[config.mk]
export PLATFORM = ihp-sg13g2
export DESIGN_NAME = mem_arbiter
export DESIGN_NICKNAME = d
export VERILOG_FILES = /design/src/rtl/mem_arbiter.sv
export SDC_FILE = /design/constraint.sdc
export NUM_CORES = 1
export LEC_CHECK = 0
export ABC_CLOCK_PERIOD_IN_PS = 2200
export BUFFER_PORTS_ARGS = -buffer_cell sg13g2_buf_2
export CORE_ASPECT_RATIO = 1.75
export CORE_UTILIZATION = 55
export CTS_BUF_LIST = sg13g2_buf_4
export DETAILED_ROUTE_END_ITERATION = 7
export PLACE_DENSITY = 0.91
export SLEW_MARGIN = 20
export SYNTH_ARGS = -nofsm -noshare
export SYNTH_HDL_FRONTEND = slang
export SYNTH_SLANG_ARGS = --single-unit
[constraint.sdc]
create_clock -name clk -period 2.2 [get_ports clk]
set_input_delay 0.33 -clock clk [delete_from_list [all_inputs] [get_ports clk]]
set_output_delay 0.33 -clock clk [all_outputs]
set_load 0.02 [all_outputs]
[src/rtl/mem_arbiter.sv]
// mem_arbiter: shares one memory port between icache and dcache, dcache-first with
// a bounded dcache streak so instruction fetch cannot starve.
module mem_arbiter #(
    parameter int ADDR_WIDTH   = 28,
    parameter int DATA_WIDTH   = 128,
    parameter int STARVE_LIMIT = 4
) (
    input  logic                  clk,
    input  logic                  reset,
    input  logic                  ic_req_valid,
    input  logic [ADDR_WIDTH-1:0] ic_req_addr,
    output logic                  ic_req_ready,
    output logic                  ic_resp_valid,
    output logic [DATA_WIDTH-1:0] ic_resp_data,
    input  logic                  dc_req_valid,
    input  logic                  dc_req_rnw,
    input  logic [ADDR_WIDTH-1:0] dc_req_addr,
    input  logic [DATA_WIDTH-1:0] dc_req_wdata,
    output logic                  dc_req_ready,
    output logic                  dc_resp_valid,
    output logic [DATA_WIDTH-1:0] dc_resp_data,
    output logic                  mem_req_valid,
    output logic                  mem_req_rnw,
    output logic [ADDR_WIDTH-1:0] mem_req_addr,
    output logic [DATA_WIDTH-1:0] mem_req_data,
    input  logic                  mem_req_ready,
    input  logic                  mem_resp_valid,
    input  logic [DATA_WIDTH-1:0] mem_resp_data,
    output logic                  busy
);
    localparam int SW = $clog2(STARVE_LIMIT + 1);

    typedef enum logic [1:0] {IDLE, ISSUE, WAIT} state_t;

    state_t                r_state, w_next;
    logic                  r_owner_dc, r_rnw, r_ic_rv, r_dc_rv;
    logic [ADDR_WIDTH-1:0] r_addr;
    logic [DATA_WIDTH-1:0] r_data, r_ic_data, r_dc_data;
    logic [SW-1:0]         r_streak;
    logic                  w_idle, w_starved, w_grant_dc, w_grant_ic, w_accept, w_resp;

    assign w_idle     = (r_state == IDLE) && !reset;
    assign w_starved  = r_streak == SW'(STARVE_LIMIT);
    assign w_grant_dc = dc_req_valid && !(ic_req_valid && w_starved);
    assign w_grant_ic = ic_req_valid && !w_grant_dc;
    assign w_accept   = w_idle && (ic_req_valid || dc_req_valid);
    assign w_resp     = (r_state == WAIT) && mem_resp_valid;

    always_ff @(posedge clk) begin
        if (reset) r_state <= IDLE;
        else       r_state <= w_next;
    end

    always_comb begin
        w_next = r_state;
        unique case (r_state)
            IDLE:    w_next = w_accept ? ISSUE : IDLE;
            ISSUE:   w_next = mem_req_ready ? (r_rnw ? WAIT : IDLE) : ISSUE;
            WAIT:    w_next = mem_resp_valid ? IDLE : WAIT;
            default: w_next = IDLE;
        endcase
    end

    always_comb begin
        ic_req_ready  = w_idle && w_grant_ic;
        dc_req_ready  = w_idle && w_grant_dc;
        mem_req_valid = r_state == ISSUE;
        busy          = r_state != IDLE;
        mem_req_rnw   = r_rnw;
        mem_req_addr  = r_addr;
        mem_req_data  = r_data;
        ic_resp_valid = r_ic_rv;
        ic_resp_data  = r_ic_data;
        dc_resp_valid = r_dc_rv;
        dc_resp_data  = r_dc_data;
    end

    always_ff @(posedge clk) begin
        if (reset) begin
            r_owner_dc <= 1'b0;
            r_rnw      <= 1'b0;
            r_addr     <= '0;
            r_data     <= '0;
            r_streak   <= '0;
            r_ic_rv    <= 1'b0;
            r_dc_rv    <= 1'b0;
            r_ic_data  <= '0;
            r_dc_data  <= '0;
        end else begin
            r_ic_rv <= w_resp && !r_owner_dc;
            r_dc_rv <= w_resp && r_owner_dc;
            if (w_accept) begin
                r_owner_dc <= w_grant_dc;
                r_rnw      <= w_grant_dc ? dc_req_rnw : 1'b1;
                r_addr     <= w_grant_dc ? dc_req_addr : ic_req_addr;
                r_data     <= w_grant_dc ? dc_req_wdata : '0;
                // streak counts only dcache wins that made a waiting icache lose
                r_streak   <= (w_grant_dc && ic_req_valid) ? (w_starved ? r_streak : r_streak + 1'b1) : '0;
            end
            if (w_resp && !r_owner_dc) r_ic_data <= mem_resp_data;
            if (w_resp && r_owner_dc)  r_dc_data <= mem_resp_data;
        end
    end
endmodule
## Word level (Yosys, flattened, before mapping)

Cells that the tools add are included.

| storage, ports and cells | value |
|---|---|
| input bits | 319 |
| ROM bits | 0 |
| register bits | 421 |
| RAM bits | 0 |
| memories | 0 |
| latch bits | 0 |

| operators by class | value |
|---|---|
| reductions and logical operators | 19 |
| bitwise logic cells | 0 |
| mux-type cells | 10 |
| $mul | 0 |
| shift-type cells | 0 |
| $lt $le $gt $ge | 0 |
| equality and inequality tests | 4 |
| div/mod/pow operators | 0 |
| $add $sub $neg | 1 |

Operators with widths:

| operator | count |
|---|---|
| 2-to-1 mux 128 bit | 1 |
| 2-to-1 mux 28 bit | 1 |
| logical AND 1 bit | 11 |
| 2-to-1 mux 2 bit | 3 |
| 2-to-1 mux 3 bit | 2 |
| case mux 2 bit (3 select lines) | 1 |
| zero test 1 bit | 4 |
| adder 3 x 1 -> 3 bit, second input constant | 1 |
| == test 3 bit, second input constant | 1 |
| == test 2 x 1 -> 1 bit, second input constant | 1 |
| == test 2 bit, second input constant | 1 |
| zero test 2 bit | 1 |
| 2-to-1 mux 1 bit | 2 |
| inequality test 2 bit, second input constant | 1 |
| AND reduction 2 bit | 1 |
| nonzero test 2 bit | 1 |
| logical OR 1 bit | 1 |

## Longest topological paths before layout

Gate-level depths: netlist of the first run.

| logic depth | value |
|---|---|
| word-level depth | 7 |
| mapped depth | 9 |

## Least setup slack after synthesis of the first run

No wires, ideal clock.

| timing | value |
|---|---|
| path type | input to output |
| start point | input ic_req_valid |
| end point | output dc_req_ready |
| data required time | 1.870 ns |
| arrival time | 0.969 ns |
| stages | 8 |
| path buffers | 4 |
| path slack | 0.901 ns |
| path through | nand2b_2 > o21ai_1 > buf_4 > nand2b_1 > buf_8 > buf_8 > buf_8 > inv_1 |

| between the ends | value |
|---|---|
| word-level cells in the longest chain between the ends | 4 |

Ends and longest elaborated chain:

| what | line | text |
|---|---|---|
| start: declaration | 10 | `input logic ic_req_valid,` |
| logical AND 1 bit | 44 | `assign w_grant_dc = dc_req_valid && !(ic_req_valid && w_starved);` |
| zero test 1 bit | 44 |  |
| logical AND 1 bit | 44 |  |
| logical AND 1 bit | 66 | `dc_req_ready = w_idle && w_grant_dc;` |
| end: declaration | 19 | `output logic dc_req_ready,` |

Every way passes these cells.

## Worst setup path in the final report of the first run

| timing | value |
|---|---|
| start point | register r_streak[0] |
| end point | output dc_req_ready |

| between the ends | value |
|---|---|
| word-level cells in the longest chain between the ends | 5 |

Ends and longest elaborated chain:

| what | line | text |
|---|---|---|
| start: declaration | 39 | `logic [SW-1:0] r_streak;` |
| start signal: assignment | 98 | `r_streak <= (w_grant_dc && ic_req_valid) ? (w_starved ? r_streak : r_streak + 1'b1) : '0;` |
| == test 3 bit | 43 | `assign w_starved = r_streak == SW'(STARVE_LIMIT);` |
| logical AND 1 bit | 44 |  |
| zero test 1 bit | 44 |  |
| logical AND 1 bit | 44 |  |
| logical AND 1 bit | 66 |  |

Every way passes these cells.

==> results of run 1 <==
==> metrics by stage <==
step	setup TNS, ps	area, um^2
finish	0	46570
global route	-54.94	46570
CTS	0	43860
detailed placement	0	42460
global placement	0	42460
floorplan	0	36790
==> cell usage after synthesis <==
cell type / n / area, um^2
a21o_1: 1 / 12.70
a21oi_1: 261 / 2368
a21oi_2: 1 / 14.52
a221oi_1: 1 / 14.52
and2_1: 1 / 9.072
and3_1: 1 / 12.70
buf_1: 32 / 232.2
buf_16: 13 / 589.7
buf_2: 16 / 145.2
buf_4: 10 / 145.2
buf_8: 60 / 1415
dfrbpq_1: 421 / 20620
inv_1: 131 / 713.1
mux2_1: 56 / 1016
nand2_1: 645 / 4681
nand2b_1: 5 / 45.36
nand2b_2: 1 / 14.52
nand3_1: 1 / 9.072
nand3b_1: 2 / 25.40
nand4_1: 2 / 21.77
nor2_1: 3 / 21.77
nor2_2: 3 / 32.66
nor2b_1: 33 / 299.4
nor3_1: 2 / 18.14
nor3_2: 1 / 16.33
o21ai_1: 132 / 1198
or2_1: 4 / 36.29
tiehi: 1 / 7.258
==> layout by cell type (no fill, tap or decap), types with 2 or more instances in the layout <==
master | synthesis | routed
nand2b_1 | 5 | 5
a21oi_1 | 261 | 261
nand2_1 | 645 | 645
buf_4 | 10 | 81
dfrbpq_1 | 421 | 421
nor3_1 | 2 | 2
nor2_1 | 3 | 3
or2_1 | 4 | 4
nand3b_1 | 2 | 2
inv_4 | 0 | 2
nor2b_1 | 33 | 33
buf_2 | 16 | 750
nand4_1 | 2 | 2
o21ai_1 | 132 | 132
inv_1 | 131 | 150
dlygate4sd3_1 | 0 | 169
inv_2 | 0 | 7
buf_1 | 32 | 189
nor2_2 | 3 | 3
tiehi | 1 | 421
mux2_1 | 56 | 56
==> power by group <==
part / internal, W / switching [W]
sequential: 0.0106 / 0.000102
combinational: 0.000574 / 0.000771
clock: 0.00141 / 0.00202
total: 0.0125 / 0.00290
==> worst max-delay path, cell delays in order (launching register included) <==
cell,delay (ps)
dfrbpq_1,230
nand2b_2,130
o21ai_1,270
nand2b_1,240
buf_1,210
inv_1,90
buf_2,110
==> cells by family (layout without fill, tap and decap cells) <==
family,Yosys count,in the layout
AND/OR/NAND/NOR,704,704
flip-flops,421,421
AO/OA/AOI/OAI,396,396
buffers and inverters,262,1349
multiplexers,56,56
other,1,421
==> area by class of cell <==
type	count	area, um^2	share of cell area (%)
timing repair buffer	1109	10960	23.53
sequential	421	20620	44.29
inverter	131	713.1	1.531
clock inverter	28	176.0	0.3779
tie	421	3055	6.561
clock buffer	81	1176	2.525
multi-input combinational	1156	9867	21.19
==> sequential cells by signal, summed over array words and instances (netlist names) <==
signal and count:
dc_resp_valid 1, mem_req_rnw 1, ic_resp_valid 1, r_owner_dc 1, dc_resp_data 128, r_state 2
mem_req_data 128, ic_resp_data 128, r_streak 3, mem_req_addr 28
==> final timing paths <==
| path | to | slack (ps) | cells past startpoint |
|---|---|---|---|
| setup / recovery | dc_req_ready | 130 | 6 |
| hold / removal | ic_resp_data[17] | 60 | 3 |
| hold reg to reg | mem_req_data[46] | 300 | 2 |
| setup reg to reg | dc_resp_data[37] | 320 | 7 |
==> metal layers <==
layer	routed length, um	GRT usage, %
Metal2	51830	36.26
Metal3	55460	25.87
Metal4	18230	0.6125
Metal5	840	0.03064
==> timing repair <==
action / 4_1_cts / 5_1_grt
setup buffers: 0 / 0
endpoints found under the hold margin: 3 / 211
hold buffers: 3 / 166
==> flow_metrics.tcl, run 1 <==
set metrics [dict create \
    wire_per_inst_um 37.75 \
    hold_path.startpoint "mem_resp_data[17]" \
    cp-end-kind "output pin" \
    cp-start-kind "register" \
    hold_path.class "in -> reg" \
    numClockSinks 421 \
    syn_to_final_growth_pct 38.03 \
    grt.total_usage_pct 15.49 \
    fin_ws_ps 125.0 \
    cts_root_buffer "buf_4" \
    yosys.area_share.xor_xnor_pct 0 \
    syn_area_per_cell_um2 18.34 \
    yosysSeqAreaShare_pct 61.13 \
    power_density_nw_per_um2 331.4 \
    via_per_inst 6.302 \
    violations "fanout limit" \
    route.detailed.drc 0 \
    fillers 2029 \
    fanout_violations 1 \
    initial_utilization_pct 55.58 \
    instances_no_fill 3347 \
    taps 0 \
    diodes 0 \
    io_pins 738 \
    pre_cts_ws_ps 454.0 \
    synth_compound_area_share_pct 10.69 \
    path_class "reg -> out" \
    cts_tree "built" \
    synth_comb_area_leader "simple AND/OR/NAND/NOR gates" \
    overflow 0 \
    final_net_count 3639 \
    setup_violations 0 \
    maxCapViolCount 0 \
    status "finished with violations" \
    netlist_instances 1840 \
    layout_worst_path_cycle_share_pct 94.32 \
    synth.distinct_cells 28 \
    max_freq_mhz 481.9 \
    dr.pass1.iters 5 \
    insertion_delay_ps 470 \
    crit_fanout 6 \
    postRouteWirelength_um 126400 \
    path_clk_slew_ps 60 \
    drv_slew 0 \
    antenna_left 0 \
    dieWidth_um 222.2 \
    grt_max_degree 17 \
    grt_pass1_wl_um 140500 \
    die-area_um2 80590 \
    power_leakage_nw 1302 \
    cp.arrival_ps 1740 \
    first_iter_violations 2397 \
    synth.area.mux_share_pct 3.012 \
    slew_headroom_pct 87.61 \
    fin_crit_ps 2075 \
    ctsHtreeMaxLevel 4 \
    whs_ps 57.15 \
    yosys_warnings 1 \
    fin_util_pct 76.72 \
    worstMarginPinSlew_ps 310.7 \
    grt_pass1_vias 17300 \
    hold_viol_final 0 \
    yosys.area_share.simple_pct 15.54 \
    syn_area_um2 33740 \
    routabilityCongestion 0.6872 \
    cts_buffer_depth 3 \
    worstPathRequired_ps 1870 \
    hpwl_um 80330 \
    cts_buffers 80 \
    antenna_found_initial 0 \
    num_rows 86 \
    worst_clock_skew_ps 16.00 \
    die_y_um 362.6 \
    cts_resized 0 \
    irDropWorstVdd_v 0.006998 \
    ys_ff_latch 421 \
    num_vias 21090 \
    dp_cells 3069 \
    power_w 0.01543 \
    drive_gt1_share_pct 25.31 \
    coreArea_um2 60700 \
    cp-startpoint "r_streak[0]" \
    io_buffers 737 \
    r2r-start "r_state[1]" \
]
(Power assumes the default switching activity.)
==> inputs of run 2 (changes only) <==
--- a/config.mk
+++ b/config.mk
@@ -7,7 +7,7 @@
 export LEC_CHECK = 0
 export ABC_CLOCK_PERIOD_IN_PS = 2200
 export BUFFER_PORTS_ARGS = -buffer_cell sg13g2_buf_2
-export CORE_ASPECT_RATIO = 1.75
+export CORE_ASPECT_RATIO = 1.25
 export CORE_UTILIZATION = 55
 export CTS_BUF_LIST = sg13g2_buf_4
 export DETAILED_ROUTE_END_ITERATION = 7
==> flow_metrics.tcl, run 2 (synthesis results as in run 1) <==
set metrics [dict create \
    cp.arrival_ps 1640 \
    cts_buffers 84 \
    hold_path.class "in -> reg" \
    layout_worst_path_cycle_share_pct 89.43 \
    cts_tree "built" \
    io_pins 738 \
    overflow 0 \
    status "finished with violations" \
    path_clk_slew_ps 60 \
    syn_to_final_growth_pct 33.04 \
    fin_setup_tns_ps 0 \
    crit_chain "nand2b_2 -> o21ai_1 -> buf_1 -> and3_1 -> buf_2" \
    die_y_um 311.9 \
    die-area_um2 80010 \
    dieWidth_um 256.5 \
    hpwl_um 77640 \
    metal4_length_um 11610 \
    irDropWorstVdd_v 0.007606 \
    numClockSinks 421 \
    via_per_inst 5.946 \
    dr_wl_metal3_um 46830 \
    taps 0 \
    ctsHtreeMaxLevel 4 \
    worstMarginPinSlew_ps 397.5 \
    worst_clock_skew_ps 33.94 \
    cts_resized 0 \
    dr.pass1.iters 5 \
    maxCapViolCount 0 \
    cts_buffer_depth 3 \
    drive_gt1_share_pct 26.63 \
    insertion_delay_ps 470 \
    num_vias 19250 \
    dpl-instance-area_um2 42500 \
    worstPathRequired_ps 1870 \
    power_density_nw_per_um2 344.7 \
    crit_slowest_cell "buf_1" \
    slew_headroom_pct 84.15 \
    diodes 0 \
    first_iter_violations 1977 \
    crit_fanout 8 \
    setup_violations 0 \
    grt_pass1_vias 17400 \
    most-common-layout-cells "buf_2 (748), nand2_1 (645), dfrbpq_1 (421), tiehi (421), a21oi_1 (261)" \
    grt_max_degree 17 \
    max_freq_mhz 508.3 \
    drt-metal2-wl_um 50320 \
    fanout_violations 1 \
    hold_viol_final 0 \
    routabilityCongestion 0.6696 \
    cpPeakStageDelay_ps 270 \
    fin_crit_ps 1968 \
    antenna_left 0 \
    io_buffers 737 \
    cp-start-kind "register" \
    register_area_um2 20620 \
    power_w 0.01547 \
    multi_input_area_um2 9867 \
    coreArea_um2 60090 \
    cp-end-kind "output pin" \
    drv_slew 0 \
    wire_per_inst_um 33.71 \
    top_layer_used "Metal5" \
    cts_root_buffer "buf_4" \
    antenna_found_initial 0 \
    violations "fanout limit" \
    postRouteWirelength_um 109100 \
    route.detailed.drc 0 \
    path_class "reg -> out" \
    fillers 2241 \
    power_leakage_nw 1303 \
    final_area_um2 44880 \
    num_rows 72 \
    grt_setup_unrepaired "false" \
    initial_utilization_pct 56.14 \
    fin_util_pct 74.69 \
    final_net_count 3522 \
    final_common_cell "buf_2" \
    postCtsSetupBuffers 0 \
    grt.total_usage_pct 15.17 \
    grt_pass1_wl_um 138500 \
]
-- run 2: power by group --
part | internal, W | switching (W) | total [W]
Clock | 0.00166 | 0.00198 | 0.00364
Sequential | 0.0106 | 0.0000963 | 0.0107
Combinational | 0.000472 | 0.000699 | 0.00117
-- run 2: repair_timing --
item                                    CTS  global route
endpoints found under the setup margin    0             0
endpoints found under the hold margin     0            51
hold buffers                              0            51
-- run 2: layer usage --
metal	vias to the layer above	GRT usage [%]
Metal5	-	0
Metal4	60	1.114
Metal3	1618	24.01
Metal2	9011	36.78
Metal1	8559	-
-- run 2: final timing paths --
| path | start | to | slack, ps | cells after the start |
|---|---|---|---|---|
| hold / removal | dc_req_wdata[92] | mem_req_data[92] | 50 | 3 |
| setup reg to reg | r_streak[0] | mem_req_data[58] | 490 | 7 |
| setup / recovery | r_streak[0] | ic_req_ready | 230 | 5 |
| hold reg to reg | mem_req_data[123] | mem_req_data[123] | 290 | 2 |
-- run 2: final cells by class --
class / count / share of cell area [%]
Sequential cell: 421 / 45.95
Multi-Input combinational cell: 1156 / 21.98
Timing Repair Buffer: 988 / 20.22
Tie cell: 421 / 6.807
Clock buffer: 97 / 3.137
Inverter: 131 / 1.589
Clock inverter: 23 / 0.3113
-- run 2: per-stage QoR --
step / setup slack [ps] / std cells / hold slack (ps)
finish: 232.5 / 3237 / 47.19
global route: 87.88 / 3237 / -16.21
CTS: 250.3 / 3186 / 6.067
detailed placement: 522.6 / 3066 / 275.6
global placement: 565.2 / 3064 / 271.4
floorplan: 901.1 / 2260 / 298.5
-- run 2: critical path, delay by kind of cell (launching register included) --
kind                   cells  cell delay (ps)
buffers and inverters      2              400
AND/OR/NAND/NOR            2              340
flip-flops                 1              230
AO/OA/AOI/OAI              1              220
==> inputs of run 3 (changes only) <==
--- a/config.mk
+++ b/config.mk
@@ -8,10 +8,10 @@
 export ABC_CLOCK_PERIOD_IN_PS = 2200
 export BUFFER_PORTS_ARGS = -buffer_cell sg13g2_buf_2
 export CORE_ASPECT_RATIO = 1.25
-export CORE_UTILIZATION = 55
+export CORE_UTILIZATION = 35
 export CTS_BUF_LIST = sg13g2_buf_4
 export DETAILED_ROUTE_END_ITERATION = 7
-export PLACE_DENSITY = 0.91
+export PLACE_DENSITY = 0.63
 export SLEW_MARGIN = 20
 export SYNTH_ARGS = -nofsm -noshare
 export SYNTH_HDL_FRONTEND = slang
==> flow_metrics.tcl, run 3 (synthesis results as in run 1) <==
set metrics [dict create \
    status "finished with violations" \
    violations "fanout limit" \
    cts_tree "built" \
    syn_to_final_growth_pct 42.85 \
    grt_pass1_wl_um 143200 \
    postRouteWirelength_um 103700 \
    wire_per_inst_um 30.07 \
    die-area_um2 119500 \
    cp-end-kind "output pin" \
    routabilityCongestion 0.6425 \
    final_net_count 3722 \
    cts_resized 0 \
    coreArea_um2 95430 \
    taps 0 \
    crit_chain "nand2b_2 -> o21ai_1 -> buf_1 -> nand2b_1 -> inv_1 -> buf_2" \
    postCtsSetupBuffers 0 \
    ctsHtreeMaxLevel 4 \
    cts_buffer_depth 3 \
    cp.arrival_ps 1660 \
    crit_slowest_cell "nand2b_1" \
    hold_path.class "in -> reg" \
    hpwl_um 84120 \
    fanout_violations 1 \
    first_iter_violations 806 \
    drive_gt1_share_pct 25.46 \
    numClockSinks 421 \
    power_density_nw_per_um2 325.0 \
    antenna_found_initial 0 \
    initial_utilization_pct 35.35 \
    grt_setup_unrepaired "false" \
    cp-start-kind "register" \
    path_clk_slew_ps 40 \
    io_pins 738 \
    instances_no_fill 3448 \
    final_common_cell "buf_2" \
    cts_buffers 90 \
    max_freq_mhz 501.6 \
    worstMarginPinSlew_ps 357.4 \
    power_leakage_nw 3252 \
    fin_crit_ps 1994 \
    fin_util_pct 50.50 \
    num_rows 91 \
    most-common-layout-cells "buf_2 (753), nand2_1 (645), dfrbpq_1 (421), tiehi (421), a21oi_1 (261)" \
    overflow 0 \
    num_vias 17170 \
    slew_headroom_pct 85.74 \
    maxCapViolCount 0 \
    dp_cells 3066 \
    setup_violations 0 \
    insertion_delay_ps 490 \
    diodes 0 \
    worstPathRequired_ps 1870 \
    dr.pass1.iters 5 \
    cts_root_buffer "buf_4" \
    cpPeakStageDelay_ps 370 \
    fillers 5392 \
    power_w 0.01567 \
    fin_setup_tns_ps 0 \
    grt_pass1_vias 17810 \
    cts_hold_buffers 154 \
    via_per_inst 4.979 \
    whs_ps 67.13 \
    grt_max_degree 17 \
    irDropWorstVdd_v 0.01729 \
    io_buffers 737 \
    die_y_um 382.1 \
    antenna_left 0 \
    path_class "reg -> out" \
    drv_slew 0 \
    layout_worst_path_cycle_share_pct 90.62 \
    route.detailed.drc 0 \
    hold_viol_final 0 \
    dieWidth_um 312.7 \
    crit_fanout 7 \
    worst_clock_skew_ps 17.80 \
    grt.total_usage_pct 10.60 \
]
-- run 3: cell count changes in the layout (fill, tap and decap cells not counted) --
cell           delta
buf_8             +2
buf_2             +5
inv_2            +10
dlygate4sd3_1   +194
inv_4             +1
buf_1             -5
buf_4             -2
inv_1             +6
-- run 3: worst paths after layout --
kind | depth (start not counted) | slack, ps | to | startpoint
worst max-delay path | 6 | 210 | dc_req_ready | r_streak[0]
worst min register to register | 2 | 290 | mem_req_data[67] | mem_req_data[67]
worst min-delay path | 3 | 70 | dc_resp_data[113] | mem_resp_data[113]
worst max register to register | 7 | 580 | mem_req_data[114] | r_streak[0]
-- run 3: critical path, delay by kind of cell (launching register included) --
family	cells	cell delay, ps
flops	1	240
compound gates	1	60
simple gates	2	490
buf+inv	3	400
-- run 3: final cells by class --
type / count / area, um^2 / area share (%)
Multi-Input combinational cell: 1156 / 9867 / 20.47
Timing Repair Buffer: 1182 / 12270 / 25.46
Inverter: 131 / 713.1 / 1.480
Clock buffer: 97 / 1408 / 2.921
Tie cell: 421 / 3055 / 6.340
Clock inverter: 40 / 255.8 / 0.5308
Sequential cell: 421 / 20620 / 42.79
-- run 3: power breakdown --
group / switching [W] / total (W) / internal [W]
combinational: 0.000701 / 0.00136 / 0.000656
clock: 0.00196 / 0.00365 / 0.00169
sequential: 0.0000825 / 0.0107 / 0.0106
total: 0.00274 / 0.0157 / 0.0129
-- run 3: routing by layer --
| layer | global-route usage (%) | vias up | wire [um] |
|---|---|---|---|
| Metal5 | 0 | - | 66 |
| Metal4 | 0.1680 | 6 | 1938 |
| Metal3 | 21.50 | 309 | 57880 |
| Metal2 | 20.47 | 7894 | 43800 |
| Metal1 | - | 8960 | - |
-- run 3: per-stage QoR --
stage               area, um^2  setup WS, ps
detailed placement       42530         465.6
CTS                      46710         143.2
floorplan                36790         901.1
finish                   48200         206.4
global route             48200         25.91
global placement         42520         485.1
